### src/rtl/button_debouncer.sv
// button_debouncer: synchronizes a raw active-low push-button and debounces it to button_n_clean.
// Define DEBOUNCER_EDGE_PULSE_EN to add registered one-cycle pressed/released pulses.
module button_debouncer #(
    parameter int SYNC_STAGES     = 2,
    parameter int DEBOUNCE_CYCLES = 1_000_000
) (
    input  logic clock,
    input  logic reset_n,
    input  logic button_n,
`ifdef DEBOUNCER_EDGE_PULSE_EN
    output logic pressed,
    output logic released,
`endif
    output logic button_n_clean
);

    // state       | meaning
    // STABLE_HIGH | button released, output 1, waiting for a low at sync_out
    // CHECK_LOW   | sync_out low, counting stable cycles before declaring a press
    // STABLE_LOW  | button pressed, output 0, waiting for a high at sync_out
    // CHECK_HIGH  | sync_out high, counting stable cycles before declaring a release

    localparam int CW = $clog2(DEBOUNCE_CYCLES + 1);
    localparam logic [CW-1:0] CNT_MAX = CW'(DEBOUNCE_CYCLES);
    localparam logic [CW-1:0] CNT_ONE = CW'(1);

    typedef enum logic [1:0] {
        STABLE_HIGH = 2'd0,
        CHECK_LOW   = 2'd1,
        STABLE_LOW  = 2'd2,
        CHECK_HIGH  = 2'd3
    } state_t;

    logic [SYNC_STAGES-1:0] sync_q;
    logic                   sync_out;
    state_t                 state_q, state_d;
    logic [CW-1:0]          cnt_q, cnt_d;
    logic                   clean_q, clean_d;

    // Idle level of the pin is 1, so the chain resets to 1 to avoid a fake press.
    always_ff @(posedge clock or negedge reset_n) begin
        if (!reset_n) begin
            sync_q <= '1;
        end else begin
            sync_q <= {sync_q[SYNC_STAGES-2:0], button_n};
        end
    end

    assign sync_out = sync_q[SYNC_STAGES-1];

    always_ff @(posedge clock or negedge reset_n) begin
        if (!reset_n) begin
            state_q <= STABLE_HIGH;
            cnt_q   <= '0;
            clean_q <= 1'b1;
        end else begin
            state_q <= state_d;
            cnt_q   <= cnt_d;
            clean_q <= clean_d;
        end
    end

    always_comb begin
        state_d = state_q;
        cnt_d   = cnt_q;
        clean_d = clean_q;
        case (state_q)
            STABLE_HIGH: begin
                if (!sync_out) begin
                    state_d = CHECK_LOW;
                    cnt_d   = CNT_ONE;
                end
            end
            CHECK_LOW: begin
                if (sync_out) begin
                    state_d = STABLE_HIGH;
                    cnt_d   = '0;
                end else if (cnt_q == CNT_MAX) begin
                    state_d = STABLE_LOW;
                    cnt_d   = '0;
                    clean_d = 1'b0;
                end else begin
                    cnt_d = cnt_q + CNT_ONE;
                end
            end
            STABLE_LOW: begin
                if (sync_out) begin
                    state_d = CHECK_HIGH;
                    cnt_d   = CNT_ONE;
                end
            end
            CHECK_HIGH: begin
                if (!sync_out) begin
                    state_d = STABLE_LOW;
                    cnt_d   = '0;
                end else if (cnt_q == CNT_MAX) begin
                    state_d = STABLE_HIGH;
                    cnt_d   = '0;
                    clean_d = 1'b1;
                end else begin
                    cnt_d = cnt_q + CNT_ONE;
                end
            end
            default: begin
                state_d = STABLE_HIGH;
                cnt_d   = '0;
                clean_d = 1'b1;
            end
        endcase
    end

    assign button_n_clean = clean_q;

`ifdef DEBOUNCER_EDGE_PULSE_EN
    logic pressed_q, pressed_d;
    logic released_q, released_d;

    // Pulses are registered alongside the level, so each covers the cycle after the output edge.
    assign pressed_d  = clean_q & ~clean_d;
    assign released_d = ~clean_q & clean_d;

    always_ff @(posedge clock or negedge reset_n) begin
        if (!reset_n) begin
            pressed_q  <= 1'b0;
            released_q <= 1'b0;
        end else begin
            pressed_q  <= pressed_d;
            released_q <= released_d;
        end
    end

    assign pressed  = pressed_q;
    assign released = released_q;
`endif

endmodule

### config.mk
export PLATFORM = ihp-sg13g2
export DESIGN_NAME = button_debouncer
export DESIGN_NICKNAME = d
export VERILOG_FILES = /design/src/rtl/button_debouncer.sv
export SDC_FILE = /design/constraint.sdc
export NUM_CORES = 1
export LEC_CHECK = 0
export ABC_AREA = 1
export ABC_CLOCK_PERIOD_IN_PS = 2000
export BUFFER_PORTS_ARGS = -buffer_cell sg13g2_buf_2
export CAP_MARGIN = 20
export CORE_ASPECT_RATIO = 1.5
export CORE_MARGIN = 20
export CORE_UTILIZATION = 25
export CTS_CLUSTER_DIAMETER = 150
export DETAILED_ROUTE_END_ITERATION = 8
export GPL_TIMING_DRIVEN = 1
export SYNTH_ARGS = -nofsm -noshare
export SYNTH_HDL_FRONTEND = slang
export SYNTH_SLANG_ARGS = --single-unit
### constraint.sdc
create_clock -name clock -period 2 [get_ports clock]
set_input_delay 0.4 -clock clock [delete_from_list [all_inputs] [get_ports clock]]
set_output_delay 0.4 -clock clock [all_outputs]
set_load 0.01 [all_outputs]
==> Yosys cells after proc, flatten, opt, wreduce, memory -nomap -nowiden <==
Cells that the tools add are included.
{ "word_totals": {"regBits": 25, "out_inout_bits": 1, "elab_cells": 40} }
{ "op_classes": {"n_eq_ne": 12, "n_mux": 18, "n_reduce_logical": 5, "add_sub_neg": 1} }
{ "op_table": {"columns": ["op", "n"], "rows": [
  ["20-bit 2-to-1 mux", 5],
  ["20-bit case mux with 4 select lines", 1],
  ["20-bit by 1-bit adder with 20-bit output (second input constant)", 1],
  ["20-bit == test (second input constant)", 1],
  ["2-bit 2-to-1 mux", 6],
  ["2-bit inequality test (second input constant)", 6],
  ["2-bit case mux with 4 select lines", 1],
  ["3-bit inequality test (second input constant)", 2],
  ["5-bit AND reduction", 1],
  ["2-bit == test (second input constant)", 2],
  ["1-bit 2-to-1 mux", 4],
  ["4-bit AND reduction", 1],
  ["2-bit by 1-bit == test with 1-bit output (second input constant)", 1],
  ["2-bit logical NOT", 1],
  ["1-bit case mux with 2 select lines", 1],
  ["2-bit AND reduction", 1],
  ["2-bit nonzero test", 1]
]} }

==> Longest topological paths before layout <==
Gate-level depths: netlist (run 1).
{ "depth": {"depth_word": 4, "depth_mapped": 10, "depth_no_buf": 10} }

==> Worst setup path before layout (run 1) <==
OpenSTA, ideal clock, no wires.
{ "synth_path": {"kind": "reg-to-reg", "startpoint": "register cnt_q[2]", "endpoint": "register cnt_q[18]", "path_stages_with_launch": 11, "setup_slack_ns": 0.581, "synth_period_minus_slack_ns": 1.419, "n_path_buf": 0, "arrival_ns": 1.300, "setup_ns": 0.119, "cell_sequence": "dfrbpq_1 -> nand3_1 -> nor3_2 -> nand4_1 -> nor3_2 -> nand4_1 -> nor3_2 -> nand3_1 -> nand2_1 -> nand2_1 -> nor2_2"} }
{ "synth_via": {"elab_chain_len": 4, "word_cells_on_any_way": 6, "classes_between": "add/sub: 1; eq/ne: 1; mux: 4"} }
{ "synth_lines": {"columns": ["item", "line_no", "text"], "rows": [
  ["from (decl)", "37", "logic [CW-1:0] cnt_q, cnt_d;"],
  ["from (signal assigned)", "58", "cnt_q <= cnt_d;"],
  ["20-bit by 1-bit adder with 20-bit output or 20-bit == test (tied branches)", null, null],
  ["20-bit 2-to-1 mux (*)", "78, 96", null],
  ["20-bit 2-to-1 mux, on equally long branches", "93, 75", null],
  ["20-bit case mux with 4 select lines (*)", "67", "case (state_q)"]
]} }
Every way passes the cells marked *; elsewhere a longest branch is shown, timed or not.
A chain may end at the register's enable or synchronous reset.

==> Final worst setup path (run 1) <==
Same ends and word-level chain as after synthesis.

==> results of run 1 <==
## Yosys cell counts, types with 2 or more instances
library cell,instances
sg13g2_nand2b_1,3
sg13g2_o21ai_1,21
sg13g2_buf_1,2
sg13g2_nand3_1,11
sg13g2_nand4_1,10
sg13g2_nor3_1,3
sg13g2_inv_1,32
sg13g2_nand2_1,26
sg13g2_nor2_1,11
sg13g2_dfrbpq_1,25
sg13g2_nor3_2,5
sg13g2_a21oi_1,3
## registers in the layout, summed over array words and instances, names as in the netlist
| register | flops |
|---|---|
| sync_q | 2 |
| state_q | 2 |
| button_n_clean | 1 |
| cnt_q | 20 |
## power groups by stage
stage	clock network, uW	logic [uW]	registers (uW)
3_5_place_dp	0	226	769
4_1_cts	215	228	759
2_1_floorplan	0	155	763
6_report	206	228	759
3_3_place_gp	0	226	766
5_1_grt	231	259	763
## layout make-up
| cell class | instances | area share |
|---|---|---|
| clock buffers | 5 | 0.0291 |
| clock inverters | 3 | 0.00655 |
| inverters | 33 | 0.0728 |
| multi-input cells | 100 | 0.368 |
| flip-flops and latches | 25 | 0.492 |
| repair buffers | 10 | 0.0320 |
## per-stage QoR
stage	utilization	total power (uW)
3_3_place_gp	0.269	991
4_1_cts	0.279	1200
3_5_place_dp	0.269	995
6_report	0.279	1190
2_1_floorplan	-	918
5_1_grt	0.279	1250
## path summary, 6_finish.rpt
path	endpoint	slack, ns	cells after the start
setup reg to reg	cnt_q[18]	0.26	10
min in group asynchronous	sync_q[0]	0.39	1
hold / removal	sync_q[1]	0.20	0
setup / recovery	cnt_q[18]	0.26	10
hold reg to reg	sync_q[1]	0.20	0
max in group asynchronous	cnt_q[10]	1.12	3
## routing by layer
metal   share of wire  vias up  track usage  wire length, um
Metal1              -      576            -                -
Metal2           0.60      456       0.0809             2150
Metal3           0.36       25       0.0403             1310
Metal4          0.040        0     0.000987              143
Metal5              0        -            0                0
## worst max-delay path, cell delays in order (launching register included)
cell and delay [ns]:
sg13g2_dfrbpq_1 0.21, sg13g2_nand3_1 0.16, sg13g2_nor3_2 0.15, sg13g2_nand4_1 0.23, sg13g2_nor3_2 0.18, sg13g2_nand4_1 0.21, sg13g2_nor3_2 0.21, sg13g2_nand3_1 0.11
sg13g2_nand2_1 0.05, sg13g2_nand2_1 0.06, sg13g2_nor2_2 0.04
## cell families after synthesis
family,synth area share
and+or+nand+nor,0.276
DFF,0.524
buffers and inverters,0.0839
AOI/OAI and AO/OA,0.104
xor gates and xnor gates,0.0124
==> impl_metrics.prom, run 1 <==
# TYPE chip_impl_metric gauge
chip_impl_info{name="synth.largest_area_cell",value="sg13g2_dfrbpq_1"} 1
chip_impl_metric{name="port-buffer-count",unit=""} 3
chip_impl_metric{name="htree_levels",unit=""} 2
chip_impl_metric{name="comb_power_share",unit=""} 0.191
chip_impl_metric{name="drt_wl_total",unit="um"} 3610
chip_impl_metric{name="critical_path_required",unit="ns"} 2.08
chip_impl_metric{name="setup_viol",unit=""} 0
chip_impl_info{name="holdCritStartpoint",value="sync_q[0]"} 1
chip_impl_metric{name="number_of_sinks_handled_by_clock_tree_synthesis",unit=""} 25
chip_impl_metric{name="worst-slew-pin-transition",unit="ns"} 0.297
chip_impl_metric{name="postLayoutSetupSlackWorst",unit="ns"} 0.263
chip_impl_info{name="startpoint",value="cnt_q[2]"} 1
chip_impl_metric{name="globalRouteTotalUtil",unit=""} 0.0294
chip_impl_info{name="ys_top_cells_by_area",value="sg13g2_dfrbpq_1 52%, sg13g2_o21ai_1 8.2%, sg13g2_nand2_1 8.1%"} 1
chip_impl_info{name="synth_ff_type",value="sg13g2_dfrbpq_1"} 1
chip_impl_metric{name="routabilityCongestion",unit=""} 0.462
chip_impl_metric{name="fp-row-count",unit=""} 30
chip_impl_info{name="worstSetupPathType",value="register to register"} 1
chip_impl_metric{name="post_cts_resize_count",unit=""} 0
chip_impl_info{name="critical_path.reg2reg.startpoint",value="cnt_q[2]"} 1
chip_impl_metric{name="clkLatencyLatePin",unit="ns"} 0.19
chip_impl_metric{name="timing.fmax",unit="MHz"} 576
chip_impl_metric{name="drt-initial-drc-count",unit=""} 31
chip_impl_metric{name="antenna_left",unit=""} 0
chip_impl_info{name="crit_path_end_kind",value="register"} 1
chip_impl_metric{name="vdd.ir_drop.worst",unit="mV"} 2.16
chip_impl_metric{name="synth.cell_area",unit="um2"} 2340
chip_impl_metric{name="relative_slew_slack",unit=""} 0.881
chip_impl_metric{name="placed_cells",unit=""} 168
chip_impl_metric{name="vias_in_the_first_global_route",unit=""} 1045
chip_impl_metric{name="power_density",unit="nW/um2"} 479
chip_impl_metric{name="grt.overflow.total",unit=""} 0
chip_impl_metric{name="well_tap_count",unit=""} 0
chip_impl_metric{name="pin_count_of_the_biggest_net_entering_global_routing",unit=""} 9
chip_impl_info{name="tritoncts",value="built"} 1
chip_impl_metric{name="switching_share",unit=""} 0.250
chip_impl_info{name="setup.worst_path.start_class",value="register"} 1
chip_impl_metric{name="netSwitchingPower",unit="uW"} 299
chip_impl_metric{name="first_pass_iters",unit=""} 4
chip_impl_info{name="mostFrequentLayoutCell",value="sg13g2_inv_1"} 1
chip_impl_metric{name="core_ar",unit="um2"} 8930
chip_impl_info{name="status",value="finished, final reports clean"} 1
chip_impl_metric{name="drv_fanout",unit=""} 0
chip_impl_metric{name="syn_to_final_growth",unit="%"} 6.60
chip_impl_metric{name="postPlaceCellArea",unit="um2"} 2400
chip_impl_metric{name="post_synth_inst_count",unit=""} 160
chip_impl_metric{name="finalHoldViolCount",unit=""} 0
chip_impl_metric{name="layout_worst_path_cycle_share",unit=""} 0.868
chip_impl_metric{name="routed-via-count",unit=""} 1057
chip_impl_metric{name="final-instance-count-excl-fill",unit=""} 176
chip_impl_metric{name="post_drt_wl_per_cell",unit="um"} 20.5
chip_impl_metric{name="ant_diodes",unit=""} 0
chip_impl_metric{name="clock_tree_buffer_depth",unit=""} 2
chip_impl_metric{name="layout.area.seq",unit="um2"} 1220
chip_impl_metric{name="cts.repair_timing.setup_buffer_count",unit=""} 0
chip_impl_info{name="worst_hold_path_type",value="register to register"} 1
chip_impl_info{name="cts.root.buffer_cell",value="sg13g2_buf_4"} 1
chip_impl_metric{name="max_cap_viol_count",unit=""} 0
chip_impl_metric{name="fillers",unit=""} 635
chip_impl_metric{name="sequential_share_of_the_synthesized_area",unit=""} 0.524
chip_impl_metric{name="multi_input_comb_area",unit="um2"} 916
chip_impl_metric{name="detail_route.drc_violations",unit=""} 0
chip_impl_metric{name="drive_above_1_share",unit=""} 0.0909
chip_impl_metric{name="worst-path-max-fanout",unit=""} 6
chip_impl_metric{name="syn_area_per_cell",unit="um2"} 14.6
chip_impl_metric{name="final_net_count",unit=""} 178
chip_impl_metric{name="post-route-cell-area",unit="um2"} 2490
chip_impl_metric{name="worst_clock_skew",unit="ns"} 0.00160
chip_impl_info{name="unrepaired_setup_endpoints_after_global_routing",value="no"} 1
chip_impl_info{name="mostFrequentLayoutCells",value="35 x sg13g2_inv_1, 26 x sg13g2_nand2_1, 25 x sg13g2_dfrbpq_1"} 1
chip_impl_metric{name="i_o_pin_count",unit=""} 4
chip_impl_metric{name="sequential_cell_fraction_of_total_power",unit=""} 0.636
chip_impl_metric{name="ys_warn_count",unit=""} 1
chip_impl_metric{name="syn-num-nets",unit=""} 163
chip_impl_metric{name="p_int",unit="uW"} 894
chip_impl_metric{name="post-route-min-period",unit="ns"} 1.74
chip_impl_metric{name="post_drt_via_cell_ratio",unit=""} 6.01
chip_impl_metric{name="dieArea",unit="um2"} 18800
chip_impl_metric{name="post_synth_num_cell_types",unit=""} 20
chip_impl_metric{name="initial_core_utilization",unit=""} 0.262
chip_impl_metric{name="antenna_violations_before_repair",unit=""} 0
chip_impl_metric{name="ys_seq_elements",unit=""} 25
chip_impl_metric{name="crit_arrival",unit="ns"} 1.82
chip_impl_metric{name="detailed_place_hpwl",unit="um"} 2760
chip_impl_metric{name="hold_ws",unit="ns"} 0.197
chip_impl_metric{name="slew_violations",unit=""} 0
chip_impl_metric{name="cts_inserted_buffers",unit=""} 5
chip_impl_metric{name="place_worst_setup_slack",unit="ns"} 0.271
chip_impl_metric{name="fp.dieH",unit="um"} 158
chip_impl_metric{name="cts.clk_slew.worst_paths",unit="ns"} 0.05
chip_impl_metric{name="cts_hold_buffers",unit=""} 0
chip_impl_metric{name="grt_pass1_wl",unit="um"} 6030
chip_impl_metric{name="total_leakage_power",unit="uW"} 0.404
chip_impl_metric{name="die_x",unit="um"} 119
chip_impl_metric{name="yosys.area.top_type_share",unit=""} 0.524
chip_impl_metric{name="tns",unit="ns"} 0
chip_impl_metric{name="power.clock.fraction",unit=""} 0.172
Note: power is estimated with default switching activity, not from simulation.
==> run 2: changes to the inputs <==
--- a/config.mk
+++ b/config.mk
@@ -5,9 +5,8 @@
 export SDC_FILE = /design/constraint.sdc
 export NUM_CORES = 1
 export LEC_CHECK = 0
-export ABC_AREA = 1
 export ABC_CLOCK_PERIOD_IN_PS = 2000
-export BUFFER_PORTS_ARGS = -buffer_cell sg13g2_buf_2
+export BUFFER_PORTS_ARGS = -buffer_cell sg13g2_buf_4
 export CAP_MARGIN = 20
 export CORE_ASPECT_RATIO = 1.5
 export CORE_MARGIN = 20
==> impl_metrics.prom, run 2 <==
# TYPE chip_impl_metric gauge
chip_impl_metric{name="antenna_violations_before_repair",unit=""} 0
chip_impl_info{name="synth_ff_type",value="sg13g2_dfrbpq_1"} 1
chip_impl_metric{name="detail_route.drc_violations",unit=""} 0
chip_impl_metric{name="vdd.ir_drop.worst",unit="mV"} 3.19
chip_impl_metric{name="ys_seq_elements",unit=""} 25
chip_impl_metric{name="post_synth_inst_count",unit=""} 160
chip_impl_metric{name="cts_hold_buffers",unit=""} 0
chip_impl_info{name="regMostFlops",value="cnt_q"} 1
chip_impl_metric{name="setup.reg_to_reg.worst_slack",unit="ns"} 0.55
chip_impl_info{name="min_to",value="sync_q[1]"} 1
chip_impl_metric{name="drv_fanout",unit=""} 0
chip_impl_metric{name="grt.overflow.total",unit=""} 0
chip_impl_metric{name="cts.clk_slew.worst_paths",unit="ns"} 0.05
chip_impl_metric{name="ant_diodes",unit=""} 0
chip_impl_metric{name="post_cts_resize_count",unit=""} 0
chip_impl_metric{name="critical_path_required",unit="ns"} 2.07
chip_impl_metric{name="htree_levels",unit=""} 2
chip_impl_info{name="cts.root.buffer_cell",value="sg13g2_buf_4"} 1
chip_impl_metric{name="largest_reg_flops",unit=""} 20
chip_impl_info{name="synth.largest_area_cell",value="sg13g2_dfrbpq_1"} 1
chip_impl_metric{name="setup_viol",unit=""} 0
chip_impl_metric{name="routabilityCongestion",unit=""} 0.473
chip_impl_metric{name="postLayoutSetupSlackWorst",unit="ns"} 0.554
chip_impl_info{name="startpoint",value="cnt_q[6]"} 1
chip_impl_metric{name="finalHoldViolCount",unit=""} 0
chip_impl_info{name="status",value="finished, final reports clean"} 1
chip_impl_metric{name="port-buffer-count",unit=""} 3
chip_impl_metric{name="worst-path-max-fanout",unit=""} 8
chip_impl_metric{name="slowest_delay",unit="ns"} 0.45
chip_impl_metric{name="final_net_count",unit=""} 176
chip_impl_metric{name="post_drt_wl_per_cell",unit="um"} 22.2
chip_impl_info{name="synth_top_cells_by_count",value="25 x sg13g2_dfrbpq_1, 25 x sg13g2_o21ai_1, 19 x sg13g2_nand2_1"} 1
chip_impl_info{name="mostFrequentLayoutCells",value="25 x sg13g2_o21ai_1, 25 x sg13g2_dfrbpq_1, 19 x sg13g2_nand2_1"} 1
chip_impl_metric{name="yosys.area.top_type_share",unit=""} 0.500
chip_impl_metric{name="syn_to_final_growth",unit="%"} 5.71
chip_impl_metric{name="sequential_share_of_the_synthesized_area",unit=""} 0.500
chip_impl_metric{name="well_tap_count",unit=""} 0
chip_impl_metric{name="max_cap_viol_count",unit=""} 0
chip_impl_metric{name="antenna_left",unit=""} 0
chip_impl_metric{name="total_leakage_power",unit="uW"} 0.431
chip_impl_info{name="reg_top3",value="cnt_q x20, state_q x2, sync_q x2"} 1
chip_impl_metric{name="worstPathBufferInverterCount",unit=""} 0
chip_impl_metric{name="tns",unit="ns"} 0
chip_impl_metric{name="crit_arrival",unit="ns"} 1.51
chip_impl_info{name="unrepaired_setup_endpoints_after_global_routing",value="no"} 1
chip_impl_metric{name="cts_inserted_buffers",unit=""} 5
chip_impl_metric{name="routed-via-count",unit=""} 1160
chip_impl_metric{name="postPlaceCellArea",unit="um2"} 2500
chip_impl_info{name="critPathSlowestCell",value="sg13g2_nand4_1"} 1
chip_impl_info{name="worst_hold_path_type",value="register to register"} 1
chip_impl_info{name="setup.worst_path.start_class",value="register"} 1
chip_impl_metric{name="power_density",unit="nW/um2"} 422
chip_impl_metric{name="die_x",unit="um"} 121
chip_impl_metric{name="worst_clock_skew",unit="ns"} 0.00434
chip_impl_metric{name="initial_core_utilization",unit=""} 0.261
chip_impl_metric{name="post_drt_via_cell_ratio",unit=""} 6.67
chip_impl_metric{name="number_of_sinks_handled_by_clock_tree_synthesis",unit=""} 25
chip_impl_metric{name="cts.repair_timing.setup_buffer_count",unit=""} 0
chip_impl_metric{name="drive_above_1_share",unit=""} 0.0575
chip_impl_metric{name="drt-initial-drc-count",unit=""} 69
chip_impl_metric{name="synth.cell_area",unit="um2"} 2450
chip_impl_info{name="terminus_of_the_critical_flop_to_flop_path",value="state_q[0]"} 1
chip_impl_metric{name="fp-row-count",unit=""} 31
chip_impl_metric{name="grt_pass1_wl",unit="um"} 6470
chip_impl_metric{name="syn-num-nets",unit=""} 163
chip_impl_info{name="worstSetupPathType",value="register to register"} 1
chip_impl_metric{name="i_o_pin_count",unit=""} 4
chip_impl_metric{name="ff_to_ff_path_depth",unit=""} 5
chip_impl_info{name="timing.critical_path.cells",value="nand2b_1, nor4_1, nand4_1, nand2_1, a21oi_1"} 1
chip_impl_metric{name="syn_area_per_cell",unit="um2"} 15.3
chip_impl_metric{name="timing.fmax",unit="MHz"} 692
chip_impl_metric{name="drt_wl_total",unit="um"} 3860
chip_impl_metric{name="ys_warn_count",unit=""} 1
chip_impl_metric{name="layout_worst_path_cycle_share",unit=""} 0.723
chip_impl_metric{name="clkLatencyLatePin",unit="ns"} 0.19
chip_impl_metric{name="slew_violations",unit=""} 0
chip_impl_metric{name="globalRouteTotalUtil",unit=""} 0.0296
chip_impl_metric{name="pin_count_of_the_biggest_net_entering_global_routing",unit=""} 9
chip_impl_info{name="top_delay_family_on_crit_path",value="simple AND/OR/NAND/NOR gates"} 1
chip_impl_info{name="crit_path_end_kind",value="register"} 1
chip_impl_info{name="holdCritStartpoint",value="sync_q[0]"} 1
chip_impl_info{name="ys_top_cells_by_area",value="sg13g2_dfrbpq_1 50%, sg13g2_o21ai_1 9.3%, sg13g2_nand3_1 6.3%"} 1
chip_impl_metric{name="core_ar",unit="um2"} 9390
chip_impl_metric{name="worstHoldPathCells",unit=""} 0
chip_impl_metric{name="first_pass_iters",unit=""} 4
chip_impl_metric{name="clock_tree_buffer_depth",unit=""} 2
chip_impl_metric{name="post-route-min-period",unit="ns"} 1.45
chip_impl_metric{name="post_synth_num_cell_types",unit=""} 22
chip_impl_metric{name="fp.dieH",unit="um"} 161
chip_impl_metric{name="vias_in_the_first_global_route",unit=""} 1119
chip_impl_metric{name="relative_slew_slack",unit=""} 0.811
chip_impl_metric{name="place_worst_setup_slack",unit="ns"} 0.594
chip_impl_metric{name="dieArea",unit="um2"} 19500
chip_impl_metric{name="detailed_place_hpwl",unit="um"} 2870
chip_impl_info{name="tritoncts",value="built"} 1
chip_impl_info{name="critical_path.reg2reg.startpoint",value="cnt_q[6]"} 1
chip_impl_metric{name="worst-slew-pin-transition",unit="ns"} 0.475
chip_impl_metric{name="post-route-cell-area",unit="um2"} 2590
-- run 2: cell count changes in the layout (fill, tap and decap cells not counted), moves of 3 or more --
cell | previous run | this run
sg13g2_buf_2 | 4 | 1
sg13g2_nand3_1 | 11 | 17
sg13g2_nor4_1 | 1 | 5
sg13g2_buf_4 | 5 | 8
sg13g2_inv_1 | 35 | 16
sg13g2_nor3_2 | 5 | 0
sg13g2_o21ai_1 | 21 | 25
sg13g2_nor3_1 | 3 | 6
sg13g2_nand2_1 | 26 | 19
sg13g2_a22oi_1 | 1 | 5
sg13g2_a21oi_1 | 3 | 8
-- run 2: power by group --
part / switching, uW / internal [uW] / total (uW)
clock network: 107 / 96.9 / 205
logic: 94.0 / 40.0 / 134
registers: 33.2 / 721 / 754
total: 235 / 857 / 1090
-- run 2: how the worst max path moves through the flow --
stage	end	slack, ns	cells after the start
after floorplan	cnt_q[18]	0.86	5
after global placement	state_q[0]	0.54	5
after detailed placement	state_q[0]	0.59	5
after CTS	state_q[0]	0.57	5
after global routing	state_q[0]	0.42	5
final	state_q[0]	0.55	5
-- run 2: layout make-up --
class	count	area [um2]
clock inverters	3	16.3
multi-input cells	116	1090
flip-flops and latches	25	1220
fillers	653	6810
repair buffers	12	111
clock buffers	5	72.6
inverters	13	70.8
-- run 2: kinds of logic (layout without fill, tap and decap cells) --
group | after synthesis | after routing | share of synthesized area
AND/OR/NAND/NOR | 72 | 72 | 0.263
AO/OA/AOI/OAI | 38 | 38 | 0.144
flip-flops | 25 | 25 | 0.500
buffers and inverters | 19 | 33 | 0.0534
XOR/XNOR | 4 | 4 | 0.0237
multiplexers | 2 | 2 | 0.0148
-- run 2: metrics by stage --
step	hold WS (ns)	cells	total power, uW	utilization
5_1_grt	0.206	174	1140	0.275
3_5_place_dp	0.186	166	897	0.266
2_1_floorplan	0.184	160	856	-
3_3_place_gp	0.184	166	897	0.266
6_report	0.198	174	1090	0.275
4_1_cts	0.199	174	1100	0.275
-- run 2: metal layers --
| layer | up-vias | global-route usage | routed length [um] |
|---|---|---|---|
| Metal3 | 17 | 0.0444 | 1580 |
| Metal5 | - | 0 | 0 |
| Metal1 | 615 | - | - |
| Metal2 | 528 | 0.0776 | 2200 |
| Metal4 | 0 | 0 | 77 |
==> run 3: changes to the inputs <==
--- a/config.mk
+++ b/config.mk
@@ -5,7 +5,7 @@
 export SDC_FILE = /design/constraint.sdc
 export NUM_CORES = 1
 export LEC_CHECK = 0
-export ABC_CLOCK_PERIOD_IN_PS = 2000
+export ABC_CLOCK_PERIOD_IN_PS = 1400
 export BUFFER_PORTS_ARGS = -buffer_cell sg13g2_buf_4
 export CAP_MARGIN = 20
 export CORE_ASPECT_RATIO = 1.5
==> constraint.sdc (replaced) <==
create_clock -name clock -period 1.4 [get_ports clock]
set_input_delay 0.28 -clock clock [delete_from_list [all_inputs] [get_ports clock]]
set_output_delay 0.28 -clock clock [all_outputs]
set_load 0.01 [all_outputs]
==> impl_metrics.prom, run 3 (synthesized netlist as in run 2, its figures left out) <==
# TYPE chip_impl_metric gauge
chip_impl_metric{name="setup_viol",unit=""} 0
chip_impl_metric{name="cts_hold_buffers",unit=""} 0
chip_impl_metric{name="antenna_violations_before_repair",unit=""} 0
chip_impl_metric{name="vias_in_the_first_global_route",unit=""} 1122
chip_impl_metric{name="antenna_left",unit=""} 0
chip_impl_metric{name="total_leakage_power",unit="uW"} 0.427
chip_impl_metric{name="vdd.ir_drop.worst",unit="mV"} 4.07
chip_impl_info{name="worstSetupPathType",value="register to register"} 1
chip_impl_metric{name="setup.reg_to_reg.worst_slack",unit="ns"} 0.13
chip_impl_metric{name="layout_worst_path_cycle_share",unit=""} 0.906
chip_impl_info{name="status",value="finished, final reports clean"} 1
chip_impl_metric{name="dieArea",unit="um2"} 19500
chip_impl_metric{name="core_ar",unit="um2"} 9390
chip_impl_metric{name="detail_route.drc_violations",unit=""} 0
chip_impl_info{name="regMostFlops",value="cnt_q"} 1
chip_impl_metric{name="postPlaceCellArea",unit="um2"} 2600
chip_impl_metric{name="crit_arrival",unit="ns"} 1.35
chip_impl_metric{name="worst_clock_skew",unit="ns"} 0.00318
chip_impl_info{name="worst_hold_path_type",value="primary input to register"} 1
chip_impl_metric{name="i_o_pin_count",unit=""} 4
chip_impl_info{name="holdCritStartpoint",value="button_n"} 1
chip_impl_metric{name="drv_fanout",unit=""} 0
chip_impl_metric{name="fp-row-count",unit=""} 31
chip_impl_info{name="terminus_of_the_critical_flop_to_flop_path",value="cnt_q[13]"} 1
chip_impl_info{name="startpoint",value="cnt_q[1]"} 1
chip_impl_metric{name="critical_path_required",unit="ns"} 1.48
chip_impl_metric{name="grt_pass1_wl",unit="um"} 6760
chip_impl_metric{name="post-route-min-period",unit="ns"} 1.27
chip_impl_metric{name="die_x",unit="um"} 121
chip_impl_metric{name="port-buffer-count",unit=""} 3
chip_impl_metric{name="globalRouteTotalUtil",unit=""} 0.0317
chip_impl_metric{name="clock_tree_buffer_depth",unit=""} 2
chip_impl_info{name="tritoncts",value="built"} 1
chip_impl_metric{name="htree_levels",unit=""} 2
chip_impl_info{name="setup.worst_path.start_class",value="register"} 1
chip_impl_metric{name="post-route-util",unit=""} 0.286
chip_impl_metric{name="initial_core_utilization",unit=""} 0.261
chip_impl_metric{name="slew_violations",unit=""} 0
chip_impl_metric{name="grt.overflow.total",unit=""} 0
chip_impl_metric{name="tns",unit="ns"} 0
chip_impl_metric{name="cts_inserted_buffers",unit=""} 5
chip_impl_metric{name="drive_above_1_share",unit=""} 0.0718
chip_impl_metric{name="post_cts_resize_count",unit=""} 0
chip_impl_info{name="critical_path.reg2reg.startpoint",value="cnt_q[1]"} 1
chip_impl_info{name="mostFrequentLayoutCells",value="25 x sg13g2_o21ai_1, 25 x sg13g2_dfrbpq_1, 19 x sg13g2_nand2_1"} 1
chip_impl_metric{name="fp.dieH",unit="um"} 161
chip_impl_metric{name="well_tap_count",unit=""} 0
chip_impl_metric{name="routed-via-count",unit=""} 1186
chip_impl_metric{name="power_density",unit="nW/um2"} 603
chip_impl_metric{name="drt_wl_total",unit="um"} 4030
chip_impl_metric{name="relative_slew_slack",unit=""} 0.880
chip_impl_metric{name="ant_diodes",unit=""} 0
chip_impl_metric{name="routabilityCongestion",unit=""} 0.473
chip_impl_metric{name="timing.fmax",unit="MHz"} 789
chip_impl_info{name="cts.root.buffer_cell",value="sg13g2_buf_4"} 1
chip_impl_metric{name="detailed_place_hpwl",unit="um"} 3000
chip_impl_metric{name="hold_ws",unit="ns"} 0.194
chip_impl_info{name="min_to",value="sync_q[0]"} 1
chip_impl_metric{name="first_pass_iters",unit=""} 4
chip_impl_metric{name="post-route-cell-area",unit="um2"} 2690
chip_impl_metric{name="worst-path-max-fanout",unit=""} 7
chip_impl_info{name="unrepaired_setup_endpoints_after_global_routing",value="no"} 1
chip_impl_metric{name="syn_to_final_growth",unit="%"} 9.79
chip_impl_metric{name="max_cap_viol_count",unit=""} 0
chip_impl_info{name="reg_top3",value="cnt_q x20, state_q x2, sync_q x2"} 1
chip_impl_metric{name="ff_to_ff_path_depth",unit=""} 6
chip_impl_metric{name="worst-slew-pin-transition",unit="ns"} 0.301
chip_impl_metric{name="drt-initial-drc-count",unit=""} 56
chip_impl_metric{name="post_drt_via_cell_ratio",unit=""} 6.55
chip_impl_metric{name="final_net_count",unit=""} 183
chip_impl_info{name="crit_path_end_kind",value="register"} 1
chip_impl_metric{name="finalHoldViolCount",unit=""} 0
chip_impl_metric{name="pin_count_of_the_biggest_net_entering_global_routing",unit=""} 9
chip_impl_metric{name="totalPowerFinal",unit="uW"} 1620
chip_impl_metric{name="post_drt_wl_per_cell",unit="um"} 22.3
chip_impl_metric{name="largest_reg_flops",unit=""} 20
chip_impl_metric{name="worstHoldPathCells",unit=""} 2
chip_impl_metric{name="clkLatencyLatePin",unit="ns"} 0.20
chip_impl_metric{name="cts.repair_timing.setup_buffer_count",unit=""} 0
chip_impl_metric{name="number_of_sinks_handled_by_clock_tree_synthesis",unit=""} 25
chip_impl_metric{name="cts.clk_slew.worst_paths",unit="ns"} 0.05
-- run 3: area by class of cell --
cell class                      count  area, um2
Multi-Input combinational cell    116       1090
Timing Repair Buffer               19        210
Inverter                           13       70.8
Clock inverter                      3       16.3
Fill cell                         649       6710
Clock buffer                        5       72.6
Sequential cell                    25       1220
-- run 3: power breakdown --
group | switching (uW) | internal [uW]
clock | 161 | 139
combinational | 142 | 95.9
sequential | 52.5 | 1030
total | 356 | 1260
-- run 3: worst max-delay path, cell delays in order (launching register included) --
cell             delay [ns]
sg13g2_dfrbpq_1        0.26
sg13g2_nand4_1         0.25
sg13g2_buf_1           0.15
sg13g2_nor3_1          0.22
sg13g2_a21oi_1         0.12
sg13g2_o21ai_1         0.10
sg13g2_o21ai_1         0.05
-- run 3: per-stage QoR --
step                      cells  worst slack, ns
final                       181            0.132
after global routing        181           0.0127
after CTS                   181            0.151
after detailed placement    173            0.163
after global placement      173            0.170
after floorplan             160            0.260
-- run 3: worst max-delay path by stage --
stage / to / slack, ns / cells after the start
finish: cnt_q[13] / 0.13 / 6
CTS: cnt_q[13] / 0.15 / 6
global placement: cnt_q[13] / 0.17 / 6
floorplan: cnt_q[18] / 0.26 / 5
global route: cnt_q[13] / 0.01 / 6
detailed placement: cnt_q[13] / 0.16 / 6
-- run 3: routing by layer --
layer,track usage,share of wire,routed length [um],up-vias
Metal5,0,0,0,-
Metal4,0,0.062,250,0
Metal3,0.0402,0.37,1500,27
Metal2,0.0925,0.57,2280,531
Metal1,-,-,-,628
